$ cat src/rtl/dmem_access_unit_if.sv
// ---------------------------------------------------------------------------
// dmem_access_unit_if
//   Data-bus handshake between dmem_access_unit (master) and the memory
//   system (slave).
//
//   bus_valid  master->slave  request valid, held until bus_ready
//   bus_we     master->slave  1 = write, 0 = read
//   bus_be     master->slave  byte enables
//   bus_addr   master->slave  word-aligned byte address
//   bus_wdata  master->slave  write data
//   bus_ready  slave->master  request accepted while bus_valid is high
//   bus_rvalid slave->master  read data valid
//   bus_rdata  slave->master  read data
// ---------------------------------------------------------------------------
interface dmem_access_unit_if #(
    parameter int ADDR_W = 32,
    parameter int DATA_W = 32
);
    localparam int BE_W = DATA_W / 8;

    logic              bus_valid;
    logic              bus_we;
    logic [BE_W-1:0]   bus_be;
    logic [ADDR_W-1:0] bus_addr;
    logic [DATA_W-1:0] bus_wdata;
    logic              bus_ready;
    logic              bus_rvalid;
    logic [DATA_W-1:0] bus_rdata;

    modport master (
        output bus_valid, bus_we, bus_be, bus_addr, bus_wdata,
        input  bus_ready, bus_rvalid, bus_rdata
    );

    modport slave (
        input  bus_valid, bus_we, bus_be, bus_addr, bus_wdata,
        output bus_ready, bus_rvalid, bus_rdata
    );
endinterface

$ cat src/rtl/dmem_access_unit.sv
// ---------------------------------------------------------------------------
// dmem_access_unit
//   Data-memory access unit between the memory stage and the data bus.
//   Stores are posted into a WBUF_DEPTH-entry circular write buffer and
//   drained in order; loads run one at a time and return a registered,
//   lane-masked response.
//
//   Optional feature macro: DMEM_LOAD_FWD_EN -- when defined, a load whose
//   bytes are fully covered by the youngest matching buffered store is
//   answered from the buffer without a bus access.
//
//   Ports:
//     cpu_clk_50M, cpu_rst_n   clock / async active-low reset
//     req_*                    memory-stage request (valid/ready)
//     flush                    pipeline flush, cancels a pending load response
//     rsp_valid, rsp_rdata     registered load response
//     stall_o                  req_valid & ~req_ready
//     bus                      data-bus master port (dmem_access_unit_if)
//     wbuf_count, wbuf_empty   write-buffer occupancy
// ---------------------------------------------------------------------------
module dmem_access_unit #(
    parameter int ADDR_W     = 32,
    parameter int DATA_W     = 32,
    parameter int WBUF_DEPTH = 4
) (
    input  logic                              cpu_clk_50M,
    input  logic                              cpu_rst_n,
    input  logic                              req_valid,
    input  logic                              req_we,
    input  logic [DATA_W/8-1:0]               req_be,
    input  logic [ADDR_W-1:0]                 req_addr,
    input  logic [DATA_W-1:0]                 req_wdata,
    output logic                              req_ready,
    input  logic                              flush,
    output logic                              rsp_valid,
    output logic [DATA_W-1:0]                 rsp_rdata,
    output logic                              stall_o,
    dmem_access_unit_if.master                bus,
    output logic [$clog2(WBUF_DEPTH+1)-1:0]   wbuf_count,
    output logic                              wbuf_empty
);
    localparam int BE_W  = DATA_W / 8;
    localparam int PTR_W = $clog2(WBUF_DEPTH);
    localparam int CNT_W = $clog2(WBUF_DEPTH + 1);

    typedef enum logic [1:0] {IDLE, WR_REQ, RD_REQ, RD_WAIT} state_t;

    function automatic logic [ADDR_W-1:0] word_of(input logic [ADDR_W-1:0] a);
        return a & ~ADDR_W'(BE_W - 1);
    endfunction

    function automatic logic [DATA_W-1:0] lane_mask(input logic [BE_W-1:0] be);
        logic [DATA_W-1:0] m;
        m = '0;
        for (int i = 0; i < BE_W; i++) m[8*i +: 8] = {8{be[i]}};
        return m;
    endfunction

    state_t            state;
    logic [PTR_W-1:0]  head, tail;
    logic [CNT_W-1:0]  count;
    logic [ADDR_W-1:0] rd_addr;
    logic [BE_W-1:0]   rd_be;
    logic              load_flushed;

    // NOTE: buffer storage has no reset; an entry is only meaningful while
    // count says it is occupied, so resetting it would buy nothing.
    logic [ADDR_W-1:0] wb_addr [WBUF_DEPTH];
    logic [BE_W-1:0]   wb_be   [WBUF_DEPTH];
    logic [DATA_W-1:0] wb_data [WBUF_DEPTH];

    logic fwd_hit;
`ifdef DMEM_LOAD_FWD_EN
    logic [DATA_W-1:0] fwd_data;

    // Walk oldest to youngest so the last match seen is the youngest one.
    always_comb begin
        logic [PTR_W-1:0] idx;
        logic             found;
        logic [BE_W-1:0]  found_be;
        // NOTE: every combinational output gets a default first, so no path
        // leaves it unassigned and no latch is inferred.
        found    = 1'b0;
        found_be = '0;
        fwd_data = '0;
        idx      = '0;
        for (int i = 0; i < WBUF_DEPTH; i++) begin
            idx = head + PTR_W'(i);
            if (CNT_W'(i) < count && wb_addr[idx] == word_of(req_addr)) begin
                found    = 1'b1;
                found_be = wb_be[idx];
                fwd_data = wb_data[idx];
            end
        end
        fwd_hit = found && ((found_be & req_be) == req_be);
    end
`else
    assign fwd_hit = 1'b0;
`endif

    // Acceptance looks only at registered state, flush and the request itself.
    // A full buffer refuses a store even if the head retires this cycle.
    logic can_store, can_load, push, pop, load_acc;
    assign can_store  = ~flush & (count < CNT_W'(WBUF_DEPTH));
    assign can_load   = ~flush & (state == IDLE) & ((count == '0) | fwd_hit);
    assign req_ready  = req_we ? can_store : can_load;
    assign stall_o    = req_valid & ~req_ready;
    assign push       = req_valid & req_ready & req_we;
    assign load_acc   = req_valid & req_ready & ~req_we;
    assign pop        = (state == WR_REQ) & bus.bus_ready;
    assign wbuf_count = count;
    assign wbuf_empty = (count == '0);

    always_ff @(posedge cpu_clk_50M) begin
        if (push) begin
            wb_addr[tail] <= word_of(req_addr);
            wb_be[tail]   <= req_be;
            wb_data[tail] <= req_wdata;
        end
    end

    // NOTE: sequential state uses non-blocking assignments only, so every
    // register samples pre-edge values regardless of statement order.
    always_ff @(posedge cpu_clk_50M or negedge cpu_rst_n) begin
        if (!cpu_rst_n) begin
            state        <= IDLE;
            head         <= '0;
            tail         <= '0;
            count        <= '0;
            rd_addr      <= '0;
            rd_be        <= '0;
            load_flushed <= 1'b0;
            rsp_valid    <= 1'b0;
            rsp_rdata    <= '0;
        end else begin
            rsp_valid <= 1'b0;
            if (push) tail <= tail + PTR_W'(1);
            if (pop)  head <= head + PTR_W'(1);
            if (push && !pop)      count <= count + CNT_W'(1);
            else if (pop && !push) count <= count - CNT_W'(1);

            // Remember any flush seen while a load is pending; a new load
            // can only be accepted with flush low, which clears it.
            if (flush) load_flushed <= 1'b1;

            case (state)
                IDLE: begin
                    if (count != '0) begin
                        state <= WR_REQ;
`ifdef DMEM_LOAD_FWD_EN
                        if (load_acc) begin
                            rsp_valid <= 1'b1;
                            rsp_rdata <= fwd_data & lane_mask(req_be);
                        end
`endif
                    end else if (load_acc) begin
                        rd_addr      <= word_of(req_addr);
                        rd_be        <= req_be;
                        load_flushed <= 1'b0;
                        state        <= RD_REQ;
                    end
                end
                WR_REQ:  if (bus.bus_ready) state <= IDLE;
                RD_REQ:  if (bus.bus_ready) state <= RD_WAIT;
                RD_WAIT: begin
                    if (bus.bus_rvalid) begin
                        rsp_rdata <= bus.bus_rdata & lane_mask(rd_be);
                        rsp_valid <= ~(load_flushed | flush);
                        state     <= IDLE;
                    end
                end
                default: state <= IDLE;
            endcase
        end
    end

    // Bus outputs follow state and registered sources only, so they hold
    // steady while the slave stalls.
    always_comb begin
        bus.bus_valid = 1'b0;
        bus.bus_we    = 1'b0;
        bus.bus_be    = '0;
        bus.bus_addr  = '0;
        bus.bus_wdata = '0;
        case (state)
            WR_REQ: begin
                bus.bus_valid = 1'b1;
                bus.bus_we    = 1'b1;
                bus.bus_be    = wb_be[head];
                bus.bus_addr  = wb_addr[head];
                bus.bus_wdata = wb_data[head];
            end
            RD_REQ: begin
                bus.bus_valid = 1'b1;
                bus.bus_be    = rd_be;
                bus.bus_addr  = rd_addr;
            end
            default: ;
        endcase
    end
endmodule

$ cat src/flat_wrapper.sv
// flat-port wrapper written by rule: the top's interface ports become plain ports
module dmem_access_unit_flat 
#(
    parameter int ADDR_W     = 32,
    parameter int DATA_W     = 32,
    parameter int WBUF_DEPTH = 4
)
  (cpu_clk_50M, cpu_rst_n, req_valid, req_we, req_be, req_addr, req_wdata, req_ready, flush, rsp_valid, rsp_rdata, stall_o, wbuf_count, wbuf_empty, bus_bus_valid, bus_bus_we, bus_bus_be, bus_bus_addr, bus_bus_wdata, bus_bus_ready, bus_bus_rvalid, bus_bus_rdata);
  dmem_access_unit_if #(.ADDR_W(ADDR_W), .DATA_W(DATA_W)) bus_i ();
  input  logic cpu_clk_50M;
  input  logic cpu_rst_n;
  input  logic req_valid;
  input  logic req_we;
  input  logic [DATA_W/8-1:0] req_be;
  input  logic [ADDR_W-1:0] req_addr;
  input  logic [DATA_W-1:0] req_wdata;
  output logic req_ready;
  input  logic flush;
  output logic rsp_valid;
  output logic [DATA_W-1:0] rsp_rdata;
  output logic stall_o;
  output logic [$clog2(WBUF_DEPTH+1)-1:0] wbuf_count;
  output logic wbuf_empty;
  output wire logic [$bits(bus_i.bus_valid)-1:0] bus_bus_valid;
  output wire logic [$bits(bus_i.bus_we)-1:0] bus_bus_we;
  output wire logic [$bits(bus_i.bus_be)-1:0] bus_bus_be;
  output wire logic [$bits(bus_i.bus_addr)-1:0] bus_bus_addr;
  output wire logic [$bits(bus_i.bus_wdata)-1:0] bus_bus_wdata;
  input wire logic [$bits(bus_i.bus_ready)-1:0] bus_bus_ready;
  input wire logic [$bits(bus_i.bus_rvalid)-1:0] bus_bus_rvalid;
  input wire logic [$bits(bus_i.bus_rdata)-1:0] bus_bus_rdata;
  assign bus_bus_valid = bus_i.bus_valid;
  assign bus_bus_we = bus_i.bus_we;
  assign bus_bus_be = bus_i.bus_be;
  assign bus_bus_addr = bus_i.bus_addr;
  assign bus_bus_wdata = bus_i.bus_wdata;
  assign bus_i.bus_ready = bus_bus_ready;
  assign bus_i.bus_rvalid = bus_bus_rvalid;
  assign bus_i.bus_rdata = bus_bus_rdata;
  dmem_access_unit #(.ADDR_W(ADDR_W), .DATA_W(DATA_W), .WBUF_DEPTH(WBUF_DEPTH)) u_core (.cpu_clk_50M(cpu_clk_50M), .cpu_rst_n(cpu_rst_n), .req_valid(req_valid), .req_we(req_we), .req_be(req_be), .req_addr(req_addr), .req_wdata(req_wdata), .req_ready(req_ready), .flush(flush), .rsp_valid(rsp_valid), .rsp_rdata(rsp_rdata), .stall_o(stall_o), .bus(bus_i), .wbuf_count(wbuf_count), .wbuf_empty(wbuf_empty));
endmodule
$ cat config.mk
export PLATFORM = ihp-sg13g2
export DESIGN_NAME = dmem_access_unit_flat
export DESIGN_NICKNAME = d
export VERILOG_FILES = /design/src/rtl/dmem_access_unit_if.sv /design/src/rtl/dmem_access_unit.sv /design/src/flat_wrapper.sv
export SDC_FILE = /design/constraint.sdc
export NUM_CORES = 1
export LEC_CHECK = 0
export ABC_AREA = 1
export BUFFER_PORTS_ARGS = -buffer_cell sg13g2_buf_4
export CORE_MARGIN = 24
export CORE_UTILIZATION = 48
export CTS_BUF_LIST = sg13g2_buf_16
export CTS_CLUSTER_DIAMETER = 100
export DETAILED_ROUTE_END_ITERATION = 8
export GPL_TIMING_DRIVEN = 0
export PLACE_DENSITY = 0.72
export SLEW_MARGIN = 20
export SYNTH_ARGS = -nofsm -noshare
export SYNTH_HDL_FRONTEND = slang
export SYNTH_SLANG_ARGS = --single-unit
$ cat constraint.sdc
create_clock -name cpu_clk_50M -period 3.39 [get_ports cpu_clk_50M]
set_input_delay 0.8475 -clock cpu_clk_50M [delete_from_list [all_inputs] [get_ports cpu_clk_50M]]
set_output_delay 0.8475 -clock cpu_clk_50M [all_outputs]
set_load 0.005 [all_outputs]
* After elaboration in Yosys (flattened, before gate mapping)
Memories as Yosys holds them, arrays and structs flattened.
Cells that the tools add are included.
** Word-level totals
- Bits in registers :: 77
- Bits in latches :: 0
- Memory bits (writable) :: 264
- Bits in read-only memories :: 0
- Input port bits :: 107
- Output and inout bits :: 109
- Word-level logic and storage cells :: 73
- Memories kept :: 3
** Operators by class
- $add $sub $neg :: 4
- Multipliers :: 0
- Div/mod/pow operators :: 0
- Order comparisons :: 1
- Eq/ne operators :: 7
- Shifts and indexed selects :: 0
- Multiplexer cells :: 22
- Bitwise gates (word level) :: 15
- Reductions and logical operators :: 12
** Memories
- u_core.wb_data :: words 4, width 32, rd ports 1, clocked after memory_dff 0, wr ports 1, line dmem_access_unit.sv:70 : logic [DATA_W-1:0] wb_data [WBUF_DEPTH];
- u_core.wb_addr :: words 4, width 30, rd ports 1, clocked after memory_dff 0, wr ports 1, line dmem_access_unit.sv:68 : logic [ADDR_W-1:0] wb_addr [WBUF_DEPTH];
- u_core.wb_be :: words 4, width 4, rd ports 1, clocked after memory_dff 0, wr ports 1, line dmem_access_unit.sv:69 : logic [BE_W-1:0] wb_be [WBUF_DEPTH];
** Operators by type and width (count)
- 32-bit case mux with 2 select lines :: 1
- 32-bit AND :: 1
- 32-bit 2-to-1 mux :: 1
- 1-bit 2-to-1 mux :: 11
- 2-bit 2-to-1 mux :: 5
- 1-bit AND :: 8
- 2-bit case mux with 4 select lines :: 1
- 4-bit case mux with 2 select lines :: 1
- 3-bit 2-to-1 mux :: 2
- 2-bit != test, second input constant :: 3
- 1-bit inverter :: 5
- 2-bit by 1-bit adder with 2-bit output, second input constant :: 2
- 2-bit equality test, second input constant :: 2
- 4-bit AND reduction :: 1
- 3-bit by 1-bit adder with 3-bit output, second input constant :: 1
- 3-bit logical NOT :: 1
- 3-bit less-than comparator, second input constant :: 1
- 3-bit by 2-bit != test with 1-bit output, second input constant :: 1
- 3-bit AND reduction :: 1
- 3-bit nonzero test :: 1
- 3-bit by 1-bit subtractor with 3-bit output, second input constant :: 1
- 2-bit by 1-bit equality test with 1-bit output, second input constant :: 1
- 1-bit logical AND :: 2
- 1-bit logical NOT :: 2
- 5 further kinds :: 5

* Logic depth before layout (Yosys ltp)
Gate-level depths: netlist (run 1).
- Depth after elaboration :: 10
- Gate-level depth with buffers :: 12
- Gate-level depth less buffers :: 11

* Worst setup path before layout (run 1)
Ideal clock, no wire load.
- Path kind :: input to output
- Start point :: input port req_we
- End point :: output port stall_o
- Data arrival time :: 1.110 ns
- Slack :: 1.433 ns
- Stages on the path :: 4
- Path through :: a21oi_1 inv_1 a21oi_1 nor2b_1
** Between the ends
- Cells in the longest elaborated chain, start to end :: 3
** Ends and longest elaborated chain
- from (decl) :: line flat_wrapper.sv:13 : input logic req_we;
- 1-bit 2-to-1 mux :: line dmem_access_unit.sv:106 : assign req_ready = req_we ? can_store : can_load;
- named net req_ready :: line flat_wrapper.sv:17 : output logic req_ready;
- 1-bit inverter :: line dmem_access_unit.sv:107 : assign stall_o = req_valid & ~req_ready;
- 1-bit AND :: line dmem_access_unit.sv:107
- to (decl) :: line flat_wrapper.sv:21 : output logic stall_o;
The timed path passes the listed nets, and every way through them passes these cells.

* Worst setup path after layout (run 1)
- Start point :: register u_core.head[1]
- End point :: output port bus_bus_wdata[30]
** Between the ends
- Cells in the longest elaborated chain, start to end :: 2
** Ends and longest elaborated chain
- from (decl) :: line dmem_access_unit.sv:60 : logic [PTR_W-1:0] head, tail;
- from (signal assigned) :: line dmem_access_unit.sv:138 : if (pop) head <= head + PTR_W'(1);
- memory 4 x 32 bit
- 32-bit 2-to-1 mux :: line dmem_access_unit.sv:185 : case (state)
- to (decl) :: line flat_wrapper.sv:28 : output wire logic [$bits(bus_i.bus_wdata)-1:0] bus_bus_wdata;
No other way between the ends.

==> results of run 1 <==
critical path, cell delays in order (launching register included):
cell	delay (ns)
dfrbpq_1	0.16
buf_1	0.10
inv_2	0.15
buf_2	0.15
buf_1	0.22
buf_2	0.16
buf_1	0.21
nand3_1	0.13
a21oi_1	0.18
buf_4	0.15
sequential cells by signal, indices dropped and copies added, names as in the netlist:
name / cells
u_core.head: 2
u_core.load_flushed: 1
u_core.rd_addr: 30
u_core.rd_be: 4
u_core.rsp_rdata: 32
u_core.rsp_valid: 1
u_core.state: 2
u_core.tail: 2
u_core.wb_addr: 120
u_core.wb_be: 16
u_core.wb_data: 128
u_core.wbuf_count: 3
logic make-up after synthesis:
kind of cell / share of synthesized area
AO/OA/AOI/OAI: 0.185
AND/OR/NAND/NOR: 0.137
buffers and inverters: 0.110
flip-flops: 0.565
XOR/XNOR: 0.00246
other: 0.000491
synthesized netlist by cell type, types with 3 or more instances:
cell and n:
buf_1 42, nor2b_1 3, nor2_1 62, xnor2_1 5, buf_4 21, inv_2 5, nand2_1 253, buf_16 10
o21ai_1 405, inv_4 3, dfrbpq_1 341, buf_8 17, a21oi_1 196, inv_1 241, nand2b_1 64, nand3_1 105
nor2_2 4, nand2_2 5, buf_2 46
layout by cell type (no fill, tap or decap), drive strengths merged:
cell type / count
inv: 250
tiehi: 264
o21ai: 405
a22oi: 1
buf: 544
a21oi: 196
nand3: 105
dfrbpq: 341
nand2b: 64
tielo: 2
nand4: 2
nor3: 4
nor2: 66
xnor2: 5
nor2b: 5
nand2: 258
cell type report:
cell class	instances	share of cell area
multi-input cells	1111	0.251
flip-flops and latches	341	0.438
inverters	249	0.0362
repair buffers	351	0.107
tie cells	266	0.0506
clock inverters	1	0.000285
plain buffers	136	0.0493
clock buffers	57	0.0678
power by group:
group          internal [mW]  total (mW)  switching (mW)
Combinational           1.99        4.57            2.58
Sequential              7.66        8.13           0.469
Clock                   2.45        3.68            1.24
Total                   12.1        16.4            4.28
through the flow:
step,hold slack (ns),instances
global placement,0.275,2314
finish,0.286,2512
global route,0.297,2512
CTS,0.287,2512
detailed placement,0.278,2454
floorplan,0.265,2103
worst min path at each step:
stage / from / to / slack [ns] / cells after the start
floorplan: u_core.wb_data[1][10]$_DFFE_PP_ / u_core.wb_data[1][10]$_DFFE_PP_ / 0.27 / 2
CTS: u_core.wb_data[1][10]$_DFFE_PP_ / u_core.wb_data[1][10]$_DFFE_PP_ / 0.29 / 2
finish: u_core.rd_addr[4]$_DFFE_PN0P_ / u_core.rd_addr[4]$_DFFE_PN0P_ / 0.29 / 2
global placement: u_core.wb_data[1][6]$_DFFE_PP_ / u_core.wb_data[1][6]$_DFFE_PP_ / 0.27 / 2
detailed placement: u_core.wb_data[1][10]$_DFFE_PP_ / u_core.wb_data[1][10]$_DFFE_PP_ / 0.28 / 2
global route: u_core.wb_addr[1][29]$_DFFE_PP_ / u_core.wb_addr[1][29]$_DFFE_PP_ / 0.30 / 2
routing by layer:
layer / wire length (um) / track usage
Metal2: 35100 / 0.246
Metal3: 35300 / 0.185
Metal4: 2840 / 0.00247
Metal5: 34 / 0
==> results.toml, run 1 <==
[status]
status = "completed"

[global_route]
grt_pass1_wl_um = 109000
grt_use_total = 0.107
antenna_found_initial = 0
grt-ovfl-total = 0
grt_max_degree = 9
grt_pass1_vias = 14891

[placed_design]
place.gp.congestion = 0.594
dp_slack_ns = 0.820
hpwl_um = 57400
numPortBuffers = 211
dpl-instance-area_um2 = 35600

[clocking]
clockRootBuffer = "buf_16"
clk_latency_ns = 0.27
clock-sinks = 341
hold_buffers = 0
tritoncts = "built"
cts_buffers = 52
cts-resized-gates = 0
cts_max_level = 3
post_cts.repair.setup_buffers = 0
clk_path_buf_depth = 3
clk_pin_slew_ns = 0.02

[detailed_routing]
wl_per_cell_um = 29.2
ant_nets = 0
drtPass1Iterations = 5
drt-total-wl_um = 73300
vias = 14354
drt_first_iter_violations = 788
drcViolationCount = 0
vias_per_cell = 5.71

[cells_and_area]
multi_input_area_um2 = 9580
area_delta_synth_final_pct = 29.1
fin_nets = 2615
diodes = 0
seq_area_um2 = 16700
finalInstanceArea_um2 = 38200
layout-drive-gt1-share = 0.153
fillers = 3085
post-route-util = 0.626

[synth]
synthFlopType = "dfrbpq_1"
synth_top_area_frac = 0.565
yosysTopAreaCell = "dfrbpq_1"
synth_area_um2 = 29600
seq_area_frac_synth = 0.565
synth_cell_types = 26
syn_inst = 1839
syn_area_per_cell_um2 = 16.1
synth_top_cells_by_area = "dfrbpq_1 (57%), o21ai_1 (12%), nand2_1 (6.2%)"
synth-seq-cells = 341
yosys_warnings = 1

[sta]
slew_viol_final = 0
fin_ws_ns = 0.652
finalCriticalPeriod_ns = 2.74
rsz0062_at_grt = "false"
fin_skew_ns = 0.00830
setup_tns_ns = 0
drv_fanout = 0
hold_viol_final = 0
relSlewSlack = 0.772
finalSetupViolations = 0
tightest_slew_ns = 0.572
max_freq_mhz = 365
timing.final.crit_share = 0.808

[power_and_ir_drop]
p_leak_nw = 1700
ir_drop_uv = 5270
powerDensity_nw_per_um2 = 429
finalPower_mw = 16.4

[worst_setup_path]
reg2reg_from = "u_core.wbuf_count[2]$_DFFE_PN0P_"
worstSetupEndpoint = "bus_bus_wdata[30]"
end_kind = "output port"
worst_ep_required_time_ns = 2.54
r2r-end = "u_core.wb_addr[1][12]$_DFFE_PP_"
worstPathArrival_ns = 1.89
r2r_setup_slack_ns = 1.49
r2r_cells = 12
startpoint = "u_core.head[1]$_DFFE_PN0P_"
start_kind = "flip-flop"
cp_max_fo = 8
crit_type = "reg -> out"

[floorplan]
nWellTaps = 0
dieArea_um2 = 87700
rows = 65
die_y_um = 296
initial_core_util = 0.485
core_area_um2 = 61000
die_x_um = 296
io_pins = 216

[hold_path]
hp-class = "reg -> reg"

[job]
maxCapViolations = 0
No activity file was read; power rests on OpenSTA's default activity.
==> inputs of run 2 (changes only) <==
--- a/config.mk
+++ b/config.mk
@@ -13,7 +13,7 @@
 export CTS_CLUSTER_DIAMETER = 100
 export DETAILED_ROUTE_END_ITERATION = 8
 export GPL_TIMING_DRIVEN = 0
-export PLACE_DENSITY = 0.72
+export PLACE_DENSITY = 0.75
 export SLEW_MARGIN = 20
 export SYNTH_ARGS = -nofsm -noshare
 export SYNTH_HDL_FRONTEND = slang
==> constraint.sdc (replaced) <==
create_clock -name cpu_clk_50M -period 2.25 [get_ports cpu_clk_50M]
set_input_delay 0.5625 -clock cpu_clk_50M [delete_from_list [all_inputs] [get_ports cpu_clk_50M]]
set_output_delay 0.5625 -clock cpu_clk_50M [all_outputs]
set_load 0.005 [all_outputs]
==> results.toml, run 2 (synthesis gave the netlist of run 1 again) <==
[status]
status = "completed"

[global_route]
grt_use_total = 0.108
grt-ovfl-total = 0
antenna_found_initial = 0
grt_pass1_wl_um = 111000
grt_max_degree = 9
grt_pass1_vias = 14933

[worst_setup_path]
worst_ep_required_time_ns = 1.69
r2r_setup_slack_ns = 0.30
end_kind = "output port"
reg2reg_from = "u_core.wbuf_count[2]$_DFFE_PN0P_"
path_buf_inv = 6
cp_max_fo = 8
start_kind = "flip-flop"
crit_path_cell_trace = "buf_1, buf_2, buf_2, buf_1, buf_2, o21ai_1, nand3_1, o21ai_1, buf_4"
worst_path_dominant_cell_family = "buffers and inverters"
r2r_cells = 12
worstPathArrival_ns = 1.58
critPathMostFrequentCell = "buf_2"
slowest_stage = "dfrbpq_1"
crit_type = "reg -> out"
cpPeakStageDelay_ns = 0.17
crit_cells = 9
r2r-end = "u_core.wb_addr[1][14]$_DFFE_PP_"

[detailed_routing]
vias = 14609
drcViolationCount = 0
drt-total-wl_um = 74200
wl_per_cell_um = 29.6
vias_per_cell = 5.82
drtPass1Iterations = 4
drt_first_iter_violations = 926
ant_nets = 0

[sta]
tightest_slew_ns = 0.583
fin_ws_ns = 0.111
finalSetupViolations = 0
relSlewSlack = 0.768
fin_skew_ns = 0.00693
max_freq_mhz = 468
slew_viol_final = 0
setup_tns_ns = 0
timing.final.crit_share = 0.951
drv_fanout = 0
finalCriticalPeriod_ns = 2.14
hold_viol_final = 0

[clocking]
hold_buffers = 0
cts_max_level = 3
clockRootBuffer = "buf_16"
clk_pin_slew_ns = 0.02
clk_path_buf_depth = 3
tritoncts = "built"
post_cts.repair.setup_buffers = 0
clock-sinks = 341
cts_buffers = 52
clk_latency_ns = 0.27

[power_and_ir_drop]
ir_drop_uv = 22600
swShare = 0.263
powerDensity_nw_per_um2 = 650
intPower_mw = 18.3
p_leak_nw = 1700
p_clk_frac = 0.223
switching_power_mw = 6.54
seqPwrFrac = 0.493
comb_power_share = 0.284
finalPower_mw = 24.9

[floorplan]
die_x_um = 296
nWellTaps = 0
dieArea_um2 = 87700
die_y_um = 296
rows = 65
initial_core_util = 0.485
io_pins = 216
core_area_um2 = 61000

[hold_path]
whs_path_depth = 2
hp-class = "reg -> reg"
hold_end = "u_core.wb_data[1][30]$_DFFE_PP_"
min_from = "u_core.wb_data[1][30]$_DFFE_PP_"

[cells_and_area]
finalInstanceArea_um2 = 38300
diodes = 0
multi_input_area_um2 = 9590
fillers = 3059
final_cell_mix = "o21ai_1 (405), dfrbpq_1 (341), tiehi (264)"
layout_commonest_cell = "o21ai_1"
top_register = "u_core.wb_data"
seq_area_um2 = 16700
area_delta_synth_final_pct = 29.6
fin_nets = 2615
reg_top3 = "u_core.wb_data: 128 flops, u_core.wb_addr: 120 flops, u_core.rsp_rdata: 32 flops"
largest_reg_flops = 128
layout-drive-gt1-share = 0.168

[placed_design]
place.gp.congestion = 0.600
dpl-instance-area_um2 = 35600
dp_slack_ns = -0.0416
numPortBuffers = 211
hpwl_um = 58200

[job]
maxCapViolations = 0
run 2: worst max path at each step:
stage / startpoint / endpoint / slack [ns]
2_1_floorplan: req_we / stall_o / 0.86
3_3_place_gp: u_core.head[0]$_DFFE_PN0P_ / bus_bus_addr[28] / 0.46
3_5_place_dp: flush / u_core.wb_addr[1][13]$_DFFE_PP_ / -0.04
4_1_cts: u_core.head[1]$_DFFE_PN0P_ / bus_bus_be[0] / -0.01
5_1_grt: u_core.head[1]$_DFFE_PN0P_ / bus_bus_addr[28] / -0.02
6_report: u_core.head[1]$_DFFE_PN0P_ / bus_bus_addr[10] / 0.11
run 2: routing by layer:
layer	up-vias	GRT usage	wire length (um)
Metal1	7323	-	-
Metal4	9	0.00353	3470
Metal2	6833	0.252	35800
Metal5	-	0	87
Metal3	444	0.183	34900
run 2: metrics by stage:
stage	hold slack [ns]	util	instances
2_1_floorplan	0.265	-	2103
3_3_place_gp	0.275	0.566	2314
3_5_place_dp	0.279	0.583	2454
4_1_cts	0.287	0.626	2512
5_1_grt	0.294	0.628	2512
6_report	0.286	0.628	2512
run 2: worst register-to-register path: cells and delay by family, from the launching register on:
kind | cells | stage delay [ns]
AO/OA/AOI/OAI | 1 | 0.06
buffers and inverters | 7 | 1.24
flip-flops | 1 | 0.24
AND/OR/NAND/NOR | 4 | 0.28
run 2: final cells by class:
type / instances / area share
Sequential cell: 341 / 0.436
Multi-Input combinational cell: 1111 / 0.250
Timing Repair Buffer: 351 / 0.110
Clock buffer: 57 / 0.0675
Tie cell: 266 / 0.0504
Buffer: 136 / 0.0495
Inverter: 249 / 0.0361
Clock inverter: 1 / 0.000284
run 2: power by group through the flow:
stage / registers [mW] / clock network, mW / logic (mW)
after CTS: 12.2 / 5.55 / 6.96
after detailed placement: 12.3 / 0 / 6.85
after global placement: 12.2 / 0 / 6.38
after global routing: 12.4 / 5.75 / 7.83
final: 12.3 / 5.55 / 7.08
after floorplan: 12.1 / 0 / 3.61
run 2: timing repair:
item	4_1_cts	5_1_grt
pin swaps	0	2
endpoints found under the setup margin	51	54
gates resized for setup	18	33
